File: src/rtl/slot_pkg.sv
// ---------------------------------------------------------------------------
// slot_pkg
// Definitions shared by the reel start sequencer and the per-reel spin
// counters: the sequencer state encoding and the default reel count and
// inter-reel start delay of the standard three-reel cabinet.
// No ports (package).
// ---------------------------------------------------------------------------
package slot_pkg;

  typedef enum logic {
    IDLE = 1'b0,
    RUN  = 1'b1
  } state_t;

  localparam int REEL_COUNT  = 3;
  localparam int START_DELAY = 7;

endpackage

File: src/rtl/reel_start_sequencer_interval_counter.sv
// ---------------------------------------------------------------------------
// interval_counter
// Spacing counter for the reel start sequencer. Loading forces the count to
// 1 (the cycle of a reel pulse counts as the first cycle of the interval);
// the count then advances while enabled. o_term is high while the count
// equals DELAY, i.e. in the last cycle before the next pulse is due. The
// owner never enables counting past DELAY, so the count never wraps.
//
// Ports:
//   clock   in   system clock, rising edge
//   reset   in   asynchronous active-low reset (count cleared to 0)
//   i_load  in   load count with 1 (has priority over i_en)
//   i_en    in   advance count by one
//   o_term  out  count == DELAY
// ---------------------------------------------------------------------------
module interval_counter
  import slot_pkg::*;
#(
  parameter int DELAY = START_DELAY
) (
  input  logic clock,
  input  logic reset,
  input  logic i_load,
  input  logic i_en,
  output logic o_term
);

  localparam int CW = $clog2(DELAY + 1);

  logic [CW-1:0] r_cnt;

  always_ff @(posedge clock or negedge reset) begin
    if (!reset) begin
      r_cnt <= '0;
    end else if (i_load) begin
      r_cnt <= CW'(1);
    end else if (i_en) begin
      r_cnt <= r_cnt + CW'(1);
    end
  end

  assign o_term = (r_cnt == CW'(DELAY));

endmodule

File: src/rtl/reel_start_sequencer.sv
// ---------------------------------------------------------------------------
// reel_start_sequencer
// Staggers the start of NUM_REELS slot reels after a single start request.
// On an accepted start the enable mask is latched and every enabled reel,
// lowest index first, receives a one-cycle start pulse; consecutive pulses
// are DELAY clocks apart and disabled reels are skipped without using a
// delay slot. done pulses together with the last reel pulse (or alone, one
// cycle after the start, when the mask is empty). abort cancels a running
// sequence and wins over a simultaneous start. With RETRIGGER=1 a start
// while busy restarts the sequence from the newly latched mask.
// All outputs come straight from registers.
//
// Ports:
//   clock       in   system clock, rising edge
//   reset       in   asynchronous active-low reset
//   start       in   start request (level, sampled every edge)
//   abort       in   synchronous cancel of a running sequence
//   reel_en     in   per-reel enable mask, bit 0 = first reel
//   reel_start  out  one-hot one-cycle start pulse per reel
//   busy        out  sequence in progress
//   done        out  one-cycle completion pulse
// ---------------------------------------------------------------------------
module reel_start_sequencer
  import slot_pkg::*;
#(
  parameter int NUM_REELS = REEL_COUNT,
  parameter int DELAY     = START_DELAY,
  parameter int RETRIGGER = 0
) (
  input  logic                 clock,
  input  logic                 reset,
  input  logic                 start,
  input  logic                 abort,
  input  logic [NUM_REELS-1:0] reel_en,
  output logic [NUM_REELS-1:0] reel_start,
  output logic                 busy,
  output logic                 done
);

  localparam int IW = (NUM_REELS > 1) ? $clog2(NUM_REELS) : 1;

  state_t               r_state;
  state_t               w_state_nxt;
  logic [NUM_REELS-1:0] r_mask;
  logic [NUM_REELS-1:0] w_mask_nxt;
  logic [IW-1:0]        r_idx;
  logic [IW-1:0]        w_idx_nxt;
  logic [NUM_REELS-1:0] r_reel_start;
  logic [NUM_REELS-1:0] w_reel_start_nxt;
  logic                 r_done;
  logic                 w_done_nxt;

  logic                 w_cnt_load;
  logic                 w_cnt_en;
  logic                 w_cnt_term;

  logic                 w_accept;
  logic                 w_first_found;
  logic                 w_first_last;
  logic [IW-1:0]        w_first_idx;
  logic                 w_next_found;
  logic                 w_next_last;
  logic [IW-1:0]        w_next_idx;

  interval_counter #(
    .DELAY (DELAY)
  ) u_interval (
    .clock  (clock),
    .reset  (reset),
    .i_load (w_cnt_load),
    .i_en   (w_cnt_en),
    .o_term (w_cnt_term)
  );

  // Lowest enabled reel of the incoming mask, and whether it is also the
  // highest one (a single-reel sequence finishes in its first pulse cycle).
  always_comb begin
    w_first_found = 1'b0;
    w_first_idx   = '0;
    for (int i = NUM_REELS - 1; i >= 0; i--) begin
      if (reel_en[i]) begin
        w_first_found = 1'b1;
        w_first_idx   = IW'(i);
      end
    end
    w_first_last = w_first_found;
    for (int i = 0; i < NUM_REELS; i++) begin
      if (reel_en[i] && (i > int'(w_first_idx))) begin
        w_first_last = 1'b0;
      end
    end
  end

  // Next enabled reel strictly above the one that pulsed last, searched in
  // the latched mask so reel_en changes mid-sequence have no effect.
  always_comb begin
    w_next_found = 1'b0;
    w_next_idx   = '0;
    for (int i = NUM_REELS - 1; i >= 0; i--) begin
      if (r_mask[i] && (i > int'(r_idx))) begin
        w_next_found = 1'b1;
        w_next_idx   = IW'(i);
      end
    end
    w_next_last = w_next_found;
    for (int i = 0; i < NUM_REELS; i++) begin
      if (r_mask[i] && (i > int'(w_next_idx))) begin
        w_next_last = 1'b0;
      end
    end
  end

  assign w_accept = start && !abort &&
                    ((r_state == IDLE) || (RETRIGGER != 0));

  always_comb begin
    w_state_nxt      = r_state;
    w_mask_nxt       = r_mask;
    w_idx_nxt        = r_idx;
    w_reel_start_nxt = '0;
    w_done_nxt       = 1'b0;
    w_cnt_load       = 1'b0;
    w_cnt_en         = 1'b0;

    if ((r_state == RUN) && abort) begin
      w_state_nxt = IDLE;
    end else if (w_accept) begin
      w_mask_nxt = reel_en;
      if (w_first_found) begin
        w_reel_start_nxt = NUM_REELS'(1) << w_first_idx;
        w_idx_nxt        = w_first_idx;
        w_cnt_load       = 1'b1;
        if (w_first_last) begin
          w_done_nxt  = 1'b1;
          w_state_nxt = IDLE;
        end else begin
          w_state_nxt = RUN;
        end
      end else begin
        // Empty mask: nothing to start, report completion at once.
        w_done_nxt  = 1'b1;
        w_state_nxt = IDLE;
      end
    end else if (r_state == RUN) begin
      if (w_cnt_term) begin
        if (w_next_found) begin
          w_reel_start_nxt = NUM_REELS'(1) << w_next_idx;
          w_idx_nxt        = w_next_idx;
          w_cnt_load       = 1'b1;
          if (w_next_last) begin
            w_done_nxt  = 1'b1;
            w_state_nxt = IDLE;
          end
        end else begin
          // Unreachable while RUN always has a reel pending; recover cleanly.
          w_done_nxt  = 1'b1;
          w_state_nxt = IDLE;
        end
      end else begin
        w_cnt_en = 1'b1;
      end
    end
  end

  always_ff @(posedge clock or negedge reset) begin
    if (!reset) begin
      r_state      <= IDLE;
      r_mask       <= '0;
      r_idx        <= '0;
      r_reel_start <= '0;
      r_done       <= 1'b0;
    end else begin
      r_state      <= w_state_nxt;
      r_mask       <= w_mask_nxt;
      r_idx        <= w_idx_nxt;
      r_reel_start <= w_reel_start_nxt;
      r_done       <= w_done_nxt;
    end
  end

  assign reel_start = r_reel_start;
  assign busy       = (r_state == RUN);
  assign done       = r_done;

endmodule

File: config.mk
export PLATFORM = asap7
export DESIGN_NAME = reel_start_sequencer
export DESIGN_NICKNAME = d
export VERILOG_FILES = /design/src/rtl/slot_pkg.sv /design/src/rtl/reel_start_sequencer_interval_counter.sv /design/src/rtl/reel_start_sequencer.sv
export SDC_FILE = /design/constraint.sdc
export NUM_CORES = 1
export LEC_CHECK = 0
export ABC_AREA = 1
export BUFFER_PORTS_ARGS = -buffer_cell BUFx2_ASAP7_75t_R
export CORE_MARGIN = 0.75
export CORE_UTILIZATION = 55
export CORNER = BC
export CTS_BUF_LIST = BUFx4_ASAP7_75t_R BUFx8_ASAP7_75t_R
export DETAILED_ROUTE_END_ITERATION = 8
export PLACE_DENSITY = 0.78
export SYNTH_ARGS = -nofsm -noshare
export SYNTH_HDL_FRONTEND = slang
export SYNTH_SLANG_ARGS = --single-unit
File: constraint.sdc
# times in ps, capacitances in fF
create_clock -name clock -period 435 [get_ports clock]
set_input_delay 0 -clock clock [delete_from_list [all_inputs] [get_ports clock]]
set_output_delay 0 -clock clock [all_outputs]
set_load 2 [all_outputs]
== After elaboration in Yosys (flattened, before gate mapping) ==
Cells that the tools add are included.
Storage, ports and cells
  logic and storage cells: 88
  output and inout port bits: 5
  bits in registers: 13
  bits of input ports: 7
Cells by class
  reduce and logical (&&, ||, !) cells: 16
  order comparisons: 6
  muxes and demuxes: 53
  equal/unequal tests: 2
  bitwise gates (word level): 2
  shifts and indexed selects: 2
  $add $sub $neg: 1
Operator list (number)
  $mux W1: 35
  $mux W3: 8
  $mux W2: 10
  $logic_and A1 B1 Y1: 9
  $reduce_bool A2 Y1: 4
  $gt A1 B2 Y1 const A: 3
  $gt A2 B2 Y1 const A: 3
  $shl A1 B2 Y3 const A: 2
  $reduce_and A5 Y1: 1
  $add A3 B1 Y3 const B: 1
  $eq A3 B3 Y1 const B: 1
  $ne A2 B1 Y1 const B: 1
  $not A1 Y1: 2
  $reduce_and A2 Y1: 1
  $logic_not A1 Y1: 1

== Logic depth before layout (Yosys ltp) ==
Gate-level depths: netlist of the first run.
  depth in word-level cells: 14
  gate-level depth with buffers: 7
  gate-level depth less buffers: 6

== By module ==
From an unflattened synthesis of the first run, not the netlist that was laid out.
Unflattened totals
  cell total of the unflattened synthesis: 83
  area total of the unflattened synthesis: 10.702 µm²
By module, submodules not included
  reel_start_sequencer: area each 8.048 µm², sequential area each 3.412 µm², cells an instance 63, times used 1
  interval_counter: area each 2.654 µm², sequential area each 1.137 µm², cells an instance 20, times used 1

== Worst setup path before layout of the first run ==
Ideal clock, no wire load.
  path type: reg-to-reg
  from: reg u_interval.r_cnt[0]
  to: reg u_interval.r_cnt[2]
  data arrival time: 132.3 ps
  path buffers: 0
  stages on the path, launching flop included: 7
  clock period less this slack: 147.5 ps
  setup time: 15.2 ps
  required time: 419.8 ps
  path slack: 287.5 ps
  path through: DFFASRHQNx1 -> NOR2x1 -> NAND2x1 -> NOR2x1 -> NAND2x1 -> AOI21x1 -> AOI21x1
On the way
  longest elaborated chain between the ends: 6
  elaborated cells between the ends (all ways): 13
  those cells by class: add/sub: 1; eq/ne: 1; mux: 10; reduce/logical: 1
Ends and longest elaborated chain
  from (decl): RTL line reel_start_sequencer_interval_counter.sv:30  | logic [CW-1:0] r_cnt;
  from (signal assigned): RTL line reel_start_sequencer_interval_counter.sv:38  | r_cnt <= r_cnt + CW'(1);
  $eq A3 B3 Y1: RTL line reel_start_sequencer_interval_counter.sv:42  | assign o_term = (r_cnt == CW'(DELAY));
  $mux W1: RTL line reel_start_sequencer.sv:145  | if (w_cnt_term) begin
  $mux W1: RTL line reel_start_sequencer.sv:144  | end else if (r_state == RUN) begin
  $mux W1: RTL line reel_start_sequencer.sv:127  | end else if (w_accept) begin
  $mux W1: RTL line reel_start_sequencer.sv:125  | if ((r_state == RUN) && abort) begin
  $mux W3 / $reduce_bool A2 Y1 (equally long branches)
Parallel ways exist; a longest one is shown, timed or not. The select of a mux whose other input is x is not followed.
A chain may end at the register's enable or synchronous reset.

== Final worst setup path of the first run ==
  from: reg r_state, in the netlist busy
  to: reg u_interval.r_cnt[2]
On the way
  longest elaborated chain between the ends: 5
  elaborated cells between the ends (all ways): 11
  those cells by class: mux: 7; bitwise: 1; reduce/logical: 3
Ends and longest elaborated chain
  from (decl): RTL line reel_start_sequencer.sv:42  | state_t r_state;
  from (signal assigned): RTL line reel_start_sequencer.sv:173  | r_state <= w_state_nxt;
  $not A1 Y1: RTL line reel_start_sequencer.sv:114  | ((r_state == IDLE) || (RETRIGGER != 0));
  $logic_and A1 B1 Y1: RTL line reel_start_sequencer.sv:113  | assign w_accept = start && !abort &&
  $mux W1: RTL line reel_start_sequencer.sv:127
  $mux W1: RTL line reel_start_sequencer.sv:125
  $mux W3 / $reduce_bool A2 Y1 (equally long branches)
Parallel ways exist; a longest one is shown, timed or not.

==> results of run 1 <==
[synth_stat cells, drive strengths merged]
library cell / count
NAND3: 1
AND2: 3
AO21: 3
OA31: 1
MAJ: 1
DFFASRHQN: 12
NOR2: 12
NAND2: 12
AND4: 1
AND3: 1
AOI211: 1
OAI21: 6
XOR2: 1
AOI21: 5
INV: 18
TIEHI: 1
BUF: 1
OA21: 1
[layout by cell type (no fill, tap or decap), drive strengths merged, types with 3 or more instances in the layout]
cell type	netlist	layout
BUF	1	27
INV	18	18
DFFASRHQN	12	12
TIEHI	1	12
NOR2	12	12
NAND2	12	12
OAI21	6	6
AOI21	5	5
AND2	3	3
AO21	3	3
[flip-flops by register name (all words and copies together) (netlist names)]
register and count:
busy 1, reel_start 3, done 1, r_mask 2, r_idx 2, u_interval.r_cnt 3
[cells by family (layout without fill, tap and decap cells)]
family                     count (synthesis)  in the layout  share of synthesized area [%]
and+or+nand+nor                           30             30                           27.2
buffers and inverters                     19             45                           8.88
AOI/OAI and AO/OA                         17             17                           18.8
DFF                                       12             12                           42.0
adders and majority gates                  1              1                           1.21
other                                      1             12                          0.404
xor gates and xnor gates                   1              1                           1.48
[how the worst max path moves through the flow]
stage / from / end / slack, ps / cells past startpoint
6_report: busy$_DFF_PN0_ / u_interval.r_cnt[2]$_DFFE_PN0P_ / 270 / 5
3_3_place_gp: busy$_DFF_PN0_ / u_interval.r_cnt[2]$_DFFE_PN0P_ / 273 / 5
4_1_cts: busy$_DFF_PN0_ / u_interval.r_cnt[2]$_DFFE_PN0P_ / 270 / 5
2_1_floorplan: u_interval.r_cnt[0]$_DFFE_PN0P_ / u_interval.r_cnt[2]$_DFFE_PN0P_ / 287 / 6
3_5_place_dp: busy$_DFF_PN0_ / u_interval.r_cnt[2]$_DFFE_PN0P_ / 271 / 5
5_1_grt: busy$_DFF_PN0_ / u_interval.r_cnt[2]$_DFFE_PN0P_ / 263 / 5
[final cells by class]
type	count	area [µm²]	area share [%]
inverter	18	0.816	5.73
sequential	12	4.55	31.9
multi-input combinational	49	5.28	37.0
clock buffer	4	0.481	3.37
timing repair buffer	23	1.68	11.8
tap	32	0.933	6.54
tie	12	0.525	3.68
[power breakdown]
group / switching, W / internal (W)
logic: 0.0000457 / 0.0000366
registers: 0.0000198 / 0.0000536
clock network: 0.0000141 / 0.0000267
total: 0.0000795 / 0.000117
[routing by layer]
layer | vias up | wire length [µm] | global-route usage [%]
M1 | 308 | - | -
M2 | 374 | 57 | 14.0
M3 | 29 | 84 | 14.1
M4 | 10 | 11 | 2.96
M5 | 0 | 5 | 2.82
M6 | 0 | 0 | 0
M7 | - | 0 | 0
[critical path, stage by stage, from the launching register on]
cell         delay [ps]
DFFASRHQNx1          65
NAND2x2              20
NOR2x2               22
NAND2x2              16
AOI21x1              16
AOI21x1              12
[metrics by stage]
step	worst slack [ps]	instance area (µm²)
final	270	14.3
after global routing	263	14.3
after CTS	270	14.3
after detailed placement	271	12.9
after global placement	273	12.9
after floorplan	287	11.3
==> summary.md, run 1 <==
| Metric | Value |
|---|---|
| Outcome | completed |
| Clock sinks | 12 |
| FF-to-FF End | u_interval.r_cnt[2]$_DFFE_PN0P_ |
| Area grow syn2layout | 31.6% |
| FF-to-FF Start | busy$_DFF_PN0_ |
| Cell variety after synth | 21 |
| Clk root buf | BUFx4 |
| Hold path start | start |
| Share of layout cells above drive strength 1 | 33.1% |
| Total wire length | approximately 160 µm |
| Gr ovfl total | 0 |
| Post-layout utilization of the core | around 75% |
| Yosys warnings | 1 |
| Cts bufs inserted | 3 |
| Die width | 5.94 µm |
| First-pass DRT Iterations | 4 |
| Vias in the first global route | 740 |
| Reg clk slew, reported paths | 12 ps |
| Slew at the pin closest to its max-slew limit | 58.8 ps |
| Syn Area/Cell | 0.134 µm² |
| Initial Util | 56.6% |
| Post-Syn Instances | 81 |
| Placed Cells incl. Taps | roughly 130 |
| Worst EP required | between 400 and 500 ps |
| CTS tree | done |
| Rel. slew slack | 81.6% |
| IO Count | 12 |
| Peak supply drop | 5.11 mV |
| Worst Skew | 1.12 ps |
| Setup crit end kind | register |
| Max-slew violations | 0 |
| Initial drt markers | 12 |
| Worst EP arrival | between 150 and 200 ps |
| Fin Setup TNS | 0 ps |
| Row cnt | 16 |
| Final setup violation count | 0 |
| Final Non-Filler Cells | 150 |
| GRT Overall Usage | about 6.9% |
| Peak Freq | approximately 6000 MHz |
| Hold Violations, Final | 0 |
| CP Class | reg2reg |
| Via count | 721 |
| Hold Path Stages | 4 |
| Flop2flop setup slack | 270 ps |
| #FFs+latches synth | 12 |
| Via-to-Cell Ratio | 4.81 |
| Die footprint | 35.3 µm² |
| Largest net degree at the start of global routing | 13 |
| Number of max-cap violations | 0 |
| RePlAce Congestion | 0.514 |
| Area contributors post-synth | DFFASRHQNx1 (42%), NOR2x1 (8.9%), NAND2x1 (7.3%), INVx1 (6.9%), OAI21x1 (6.5%) |
| WL/cell | 1.06 µm |
| # port buffers | 11 |
| Pleak | about 6.6 nW |
| Residual DRC count | 0 |
| FF-to-FF path depth | 5 |
| Global-route wire length before repair | about 300 µm |
| PD cells | 13,800 nW/µm² |
| CTS max path bufs | 2 |
| Post_cts resized | 0 |
| WHS | about 1.4 ps |
| # nets final | 126 |
| Total power | 0.000196 W |
| Hold_buf cts | 12 |
| Die span in y | between 5 and 6 µm |
| Worst skew pair latency | between 30 and 40 ps |
| Startpoint types | register |
| Final ANT Viol Nets | 0 |
| Antenna fix cells | 0 |
| Post-CTS setup repair buffer count | 0 |
| Synthesized cell area | 10.8 µm² |
| Crit-path max FO | 9 |
| Tmin final | 165 ps |
| Post-DP HPWL | 128 µm |
| Seq/Total Area, Yosys | 42.0% |
| Hold endpoint | r_mask[2]$_DFFE_PN0P_ |
| Unrepaired setup endpoints after global routing | no |
| Area of the core | between 15 and 20 µm² |
| Top-area cell type share of the netlist area | a little over two fifths |
| Fillcell total | 112 |
| Area leader, netlist | DFFASRHQNx1 |
| Post-route clock period utilization | 37.9% |
| Min-Delay Path Class | in2reg |
| CTS HTree Levels | 1 |
Power figures use the tool's default switching activity.
==> run 2: changes to the inputs <==
- clock period: 435 -> 170 ps (I/O delays scaled with it)
==> run 2 against run 1 <==
The flow now finishes with violations (negative hold slack); combinational power grew to 3.0 times the previous value; die area is the same; wire length down 1.3%; register-to-register slack lost 250 ps; clock-buffer cell count shrank 1; clock power increased by 83%; fmax increased by 8.5%; via count increased by 7.2%; critical path type unchanged.
==> summary.md, run 2 (same netlist as run 1, synthesis figures left out) <==
| Metric | Value |
|---|---|
| CP bufs+invs | 0 |
| Slowest cell on the critical path | DFFASRHQNx1 |
| Setup ws final | 18.0 ps |
| Peak Freq | 6580 MHz |
| Min-Delay Path Class | in2async |
| Gr ovfl total | 0 |
| Int Power | around 0.00029 W |
| Largest net degree at the start of global routing | 13 |
| Total wire length | 157 µm |
| CP dominant cell by count | NAND2x2 |
| Worst EP arrival | 174 ps |
| Commonest cells after routing, fill and taps aside | BUFx2 (22), INVx1 (17), DFFASRHQNx1 (12), TIEHIx1 (12), NOR2x1 (11) |
| Most common cell after layout, fill and taps aside | BUFx2 |
| Final instance area | 14.3 µm² |
| Clock power frac | 15.1% |
| Setup crit end kind | register |
| Violated checks | negative hold slack |
| Unrepaired setup endpoints after global routing | no |
| IO Count | 12 |
| Via-to-Cell Ratio | 5.12 |
| CTS HTree Levels | 1 |
| Initial Util | 56.6% |
| Seq pwr share | between 30% and 40% |
| # nets final | roughly 130 |
| Worst EP required | 192 ps |
| Pleak | 6.72 nW |
| CP Class | reg2reg |
| Die width | between 5 and 6 µm |
| Worst Skew | between 1 and 1.5 ps |
| Post_cts resized | 0 |
| Post-layout utilization of the core | 74.6% |
| Gate power share | 49.5% |
| Worst skew pair latency | 36 ps |
| Area of the core | ~19 µm² |
| Die span in y | 5.94 µm |
| Crit-path max FO | 9 |
| Crit path max-delay family | flip-flops |
| Fin Setup TNS | 0 ps |
| CTS tree | done |
| Outcome | finished, violations left |
| Pre-CTS setup slack | roughly 19 ps |
| FF-to-FF path depth | 5 |
| RePlAce Congestion | between 0.5 and 0.6 |
| Vias in the first global route | 760 |
| CTS max path bufs | 2 |
| Initial drt markers | 3 |
| Hold Violations, Final | 1 |
| Final ANT Viol Nets | 0 |
| Placed Area | around 13 µm² |
| NetSw | 0.000204 W |
| Flop2flop setup slack | 18 ps |
| Critical path, cell by cell | NAND2x2 > NOR2x2 > NAND2x2 > AOI21x1 > OAI21x1 |
| First-pass DRT Iterations | 2 |
| Die footprint | 35.3 µm² |
| Share of layout cells above drive strength 1 | between 30 and 40% |
| Slew at the pin closest to its max-slew limit | 40.8 ps |
| Number of max-cap violations | 0 |
| Sw frac | 41.5% |
| Area grow syn2layout | 31.8% |
| GRT Overall Usage | 6.57% |
| Global-route wire length before repair | 287 µm |
| Tmin final | 152 ps |
| Max-slew violations | 0 |
| Rel. slew slack | around 87% |
| Final setup violation count | 0 |
| Residual DRC count | 0 |
| Peak supply drop | 12.1 mV |
| PD cells | 34,400 nW/µm² |
| Cts bufs inserted | 3 |
| WL/cell | roughly 1.0 µm |
| Clk root buf | BUFx4 |
| Clock sinks | 12 |
| Post-DP HPWL | 124 µm |
| Reg clk slew, reported paths | 11 ps |
| WHS | -0.112 ps |
| Slowest stage delay, CP | 55 ps |
| Row cnt | 16 |
| FF-to-FF Start | busy$_DFF_PN0_ |
| Antenna fix cells | 0 |
| FF-to-FF End | r_idx[1]$_DFFE_PN0P_ |
| Startpoint types | register |
| # port buffers | 11 |
| Post-route clock period utilization | 89.4% |
| Via count | ~770 |
## run 2: cell count changes in the layout (fill, tap and decap cells not counted)
cell	delta
BUFx2	-1
BUFx8	-1
BUFx3	+3
## run 2: routing by layer
layer	wire length, µm	global-route usage, %	up-vias
M5	7	2.82	0
M7	0	0	-
M3	80	13.9	30
M1	-	-	311
M6	0	0	0
M2	60	12.9	423
M4	9	2.46	9
## run 2: worst min-delay path: stages
cell and delay, ps:
BUFx2 10, BUFx2 11, BUFx2 12, BUFx2 24
## run 2: cell type report
cell class | instances | area (µm²)
repair buffers | 25 | 1.87
tie cells | 12 | 0.525
multi-input cells | 49 | 5.28
fillers | 108 | 4.86
flip-flops and latches | 12 | 4.55
inverters | 18 | 0.816
clock buffers | 3 | 0.306
well taps | 32 | 0.933
## run 2: timing repair
action,4_1_cts,5_1_grt
endpoints found under the hold margin,21,0
setup buffers,0,0
hold buffers,11,0
## run 2: how the worst max path moves through the flow
| stage | startpoint | slack [ps] | to | cells after the start |
|---|---|---|---|---|
| finish | busy$_DFF_PN0_ | 18 | r_idx[1]$_DFFE_PN0P_ | 5 |
| global route | busy$_DFF_PN0_ | 11 | r_idx[1]$_DFFE_PN0P_ | 5 |
| CTS | busy$_DFF_PN0_ | 18 | r_idx[1]$_DFFE_PN0P_ | 5 |
| detailed placement | busy$_DFF_PN0_ | 19 | u_interval.r_cnt[2]$_DFFE_PN0P_ | 5 |
| global placement | busy$_DFF_PN0_ | 21 | u_interval.r_cnt[2]$_DFFE_PN0P_ | 5 |
| floorplan | u_interval.r_cnt[0]$_DFFE_PN0P_ | 22 | u_interval.r_cnt[2]$_DFFE_PN0P_ | 6 |
## run 2: metrics by stage
| stage | cells | total power, W | hold WS, ps |
|---|---|---|---|
| 2_1_floorplan | 92 | 0.000372 | -16.9 |
| 3_3_place_gp | 137 | 0.000408 | 4.38 |
| 3_5_place_dp | 137 | 0.000410 | 4.40 |
| 4_1_cts | 151 | 0.000492 | 0.591 |
| 5_1_grt | 151 | 0.000511 | 2.20 |
| 6_report | 151 | 0.000491 | -0.112 |
## run 2: power groups by stage
stage	Combinational, W	Sequential [W]	Clock (W)
after floorplan	0.000198	0.000174	0
after global placement	0.000232	0.000176	0
after detailed placement	0.000234	0.000176	0
after CTS	0.000243	0.000174	0.0000749
after global routing	0.000256	0.000177	0.0000788
final	0.000243	0.000174	0.0000744
==> run 3: changes to the inputs <==
- CORE_MARGIN: 0.75 -> 1
- PLACE_DENSITY: 0.78 -> 0.79
==> run 3 against run 2 <==
The run now ends clean; worst hold slack improved by 1.8 ps; critical path depth unchanged; sequential share of layout area decreased by 0.54 points; largest power group unchanged.
==> summary.md, run 3 (same netlist as run 1, synthesis figures left out) <==
| Metric | Value |
|---|---|
| Outcome | completed |
| Unrepaired setup endpoints after global routing | no |
| Post-CTS setup repair buffer count | 0 |
| Worst setup path endpoint | r_idx[1]$_DFFE_PN0P_ |
| Post-DP HPWL | 137 µm |
| Max-slew violations | 0 |
| Int Power | about 0.00031 W |
| Row cnt | 16 |
| Pre-CTS setup slack | 18.7 ps |
| GRT Overall Usage | 5.84% |
| Area of the core | ~19 µm² |
| Global-route wire length before repair | 303 µm |
| FF-to-FF End | r_idx[1]$_DFFE_PN0P_ |
| Final ANT Viol Nets | 0 |
| Clock power frac | 19.9% |
| Commonest cells after routing, fill and taps aside | BUFx2 (23), INVx1 (17), DFFASRHQNx1 (12), TIEHIx1 (12), NOR2x1 (11) |
| Die footprint | 41.4 µm² |
| WHS | ~1.7 ps |
| Startpoint types | register |
| Gate power share | 46.6% |
| Final Non-Filler Cells | 153 |
| Total wire length | 168 µm |
| Worst skew pair latency | 36 ps |
| Min-Delay Path Class | in2reg |
| CP Class | reg2reg |
| # nets final | 129 |
| Most common cell after layout, fill and taps aside | BUFx2 |
| Pleak | 6.91 nW |
| Area grow syn2layout | 34.1% |
| CTS max path bufs | 2 |
| Setup ws final | 17.8 ps |
| Largest net degree at the start of global routing | 13 |
| Area taken by multi-input logic gates | 5.28 µm² |
| Via-to-Cell Ratio | ~4.8 |
| Clock sinks | 12 |
| Number of max-cap violations | 0 |
| Die width | around 6.4 µm |
| Die span in y | 6.44 µm |
| FF/Latch Area | about 4.5 µm² |
| Antenna fix cells | 0 |
| Initial drt markers | 2 |
| Seq pwr share | 33.5% |
| Slew at the pin closest to its max-slew limit | 40.8 ps |
| Cts bufs inserted | 3 |
| Hold Violations, Final | 0 |
| Tmin final | 152 ps |
| RePlAce Congestion | 0.483 |
| Worst EP required | about 190 ps |
| M3 routed WL | 85 µm |
| # port buffers | 11 |
| Share of layout cells above drive strength 1 | about a third |
| Final setup violation count | 0 |
| Placed Cells incl. Taps | between 100 and 150 |
| Rel. slew slack | ~87% |
| CTS HTree Levels | 1 |
| PD cells | 35,900 nW/µm² |
| Via count | 741 |
| Crit-path max FO | 9 |
| Fin Setup TNS | 0 ps |
| Vias in the first global route | 766 |
| CTS tree | done |
| FF-to-FF Start | busy$_DFF_PN0_ |
| Clk root buf | BUFx4 |
| Peak supply drop | 11.5 mV |
| First-pass DRT Iterations | 2 |
| Fillcell total | between 100 and 150 |
| Final instance area | between 10 and 15 µm² |
| Sw frac | 39.8% |
| Placed Area | 13.2 µm² |
| Gr ovfl total | 0 |
| Setup crit end kind | register |
| Initial Util | 57.3% |
| Post-route clock period utilization | 89.5% |
| IO Count | 12 |
| DRT M2 WL | 62 µm |
| Residual DRC count | 0 |
| Worst EP arrival | 174 ps |
| Flop2flop setup slack | 18 ps |
| FF-to-FF path depth | 5 |
| Worst setup path startpoint | busy$_DFF_PN0_ |
| Reg clk slew, reported paths | 12 ps |
| Worst Skew | 1.34 ps |
| WL/cell | 1.10 µm |
| Peak Freq | 6570 MHz |
| M4 wire length | 11 µm |
| NetSw | 0.000208 W |
==> run 3: changes by cell type in the layout (fill, tap and decap cells not counted) <==
cell   before  now
BUFx8       0    1
BUFx2      22   23
==> run 3: critical path: stages, from the launching register on <==
cell and delay [ps]:
DFFASRHQNx1 55, NAND2x2 18, NOR2x2 21, NAND2x2 15, AOI21x1 16, OAI21x1 11
==> run 3: how the worst min path moves through the flow <==
stage | start | endpoint | slack (ps) | cells past startpoint
after floorplan | reset | busy$_DFF_PN0_ | -17 | 0
after global placement | reset | u_interval.r_cnt[0]$_DFFE_PN0P_ | 4 | 1
after detailed placement | reset | u_interval.r_cnt[1]$_DFFE_PN0P_ | 4 | 1
after CTS | start | r_mask[2]$_DFFE_PN0P_ | 2 | 4
after global routing | start | r_mask[2]$_DFFE_PN0P_ | 3 | 4
final | start | r_mask[2]$_DFFE_PN0P_ | 2 | 4
==> run 3: power by group through the flow <==
stage	Combinational, W	Sequential [W]	Clock [W]
6_report	0.000243	0.000175	0.000104
5_1_grt	0.000256	0.000178	0.000108
4_1_cts	0.000244	0.000175	0.000105
3_5_place_dp	0.000234	0.000177	0
3_3_place_gp	0.000231	0.000176	0
2_1_floorplan	0.000198	0.000174	0
==> run 3: area by class of cell <==
| class | instances | share of cell area [%] |
|---|---|---|
| Tap cell | 32 | 6.43 |
| Tie cell | 12 | 3.61 |
| Inverter | 18 | 5.62 |
| Clock buffer | 4 | 3.31 |
| Sequential cell | 12 | 31.3 |
| Multi-Input combinational cell | 49 | 36.3 |
| Timing Repair Buffer | 26 | 13.4 |
==> run 3: repair_timing <==
| action | 4_1_cts | 5_1_grt |
|---|---|---|
| hold buffers | 12 | 0 |
| gates resized for setup | 0 | 0 |
| endpoints found under the hold margin | 21 | 0 |
==> run 3: metal layers <==
metal | global-route usage [%] | part of all wire [%]
M7 | 0 | 0
M4 | 2.32 | 6.5
M6 | 0 | 0
M5 | 3.31 | 4.8
M2 | 11.1 | 37
M3 | 11.9 | 51
==> run 3: stage by stage <==
stage	power (W)	util, %
floorplan	0.000372	-
global placement	0.000407	69.7
CTS	0.000524	76.9
detailed placement	0.000412	69.7
finish	0.000522	76.9
global route	0.000541	76.9
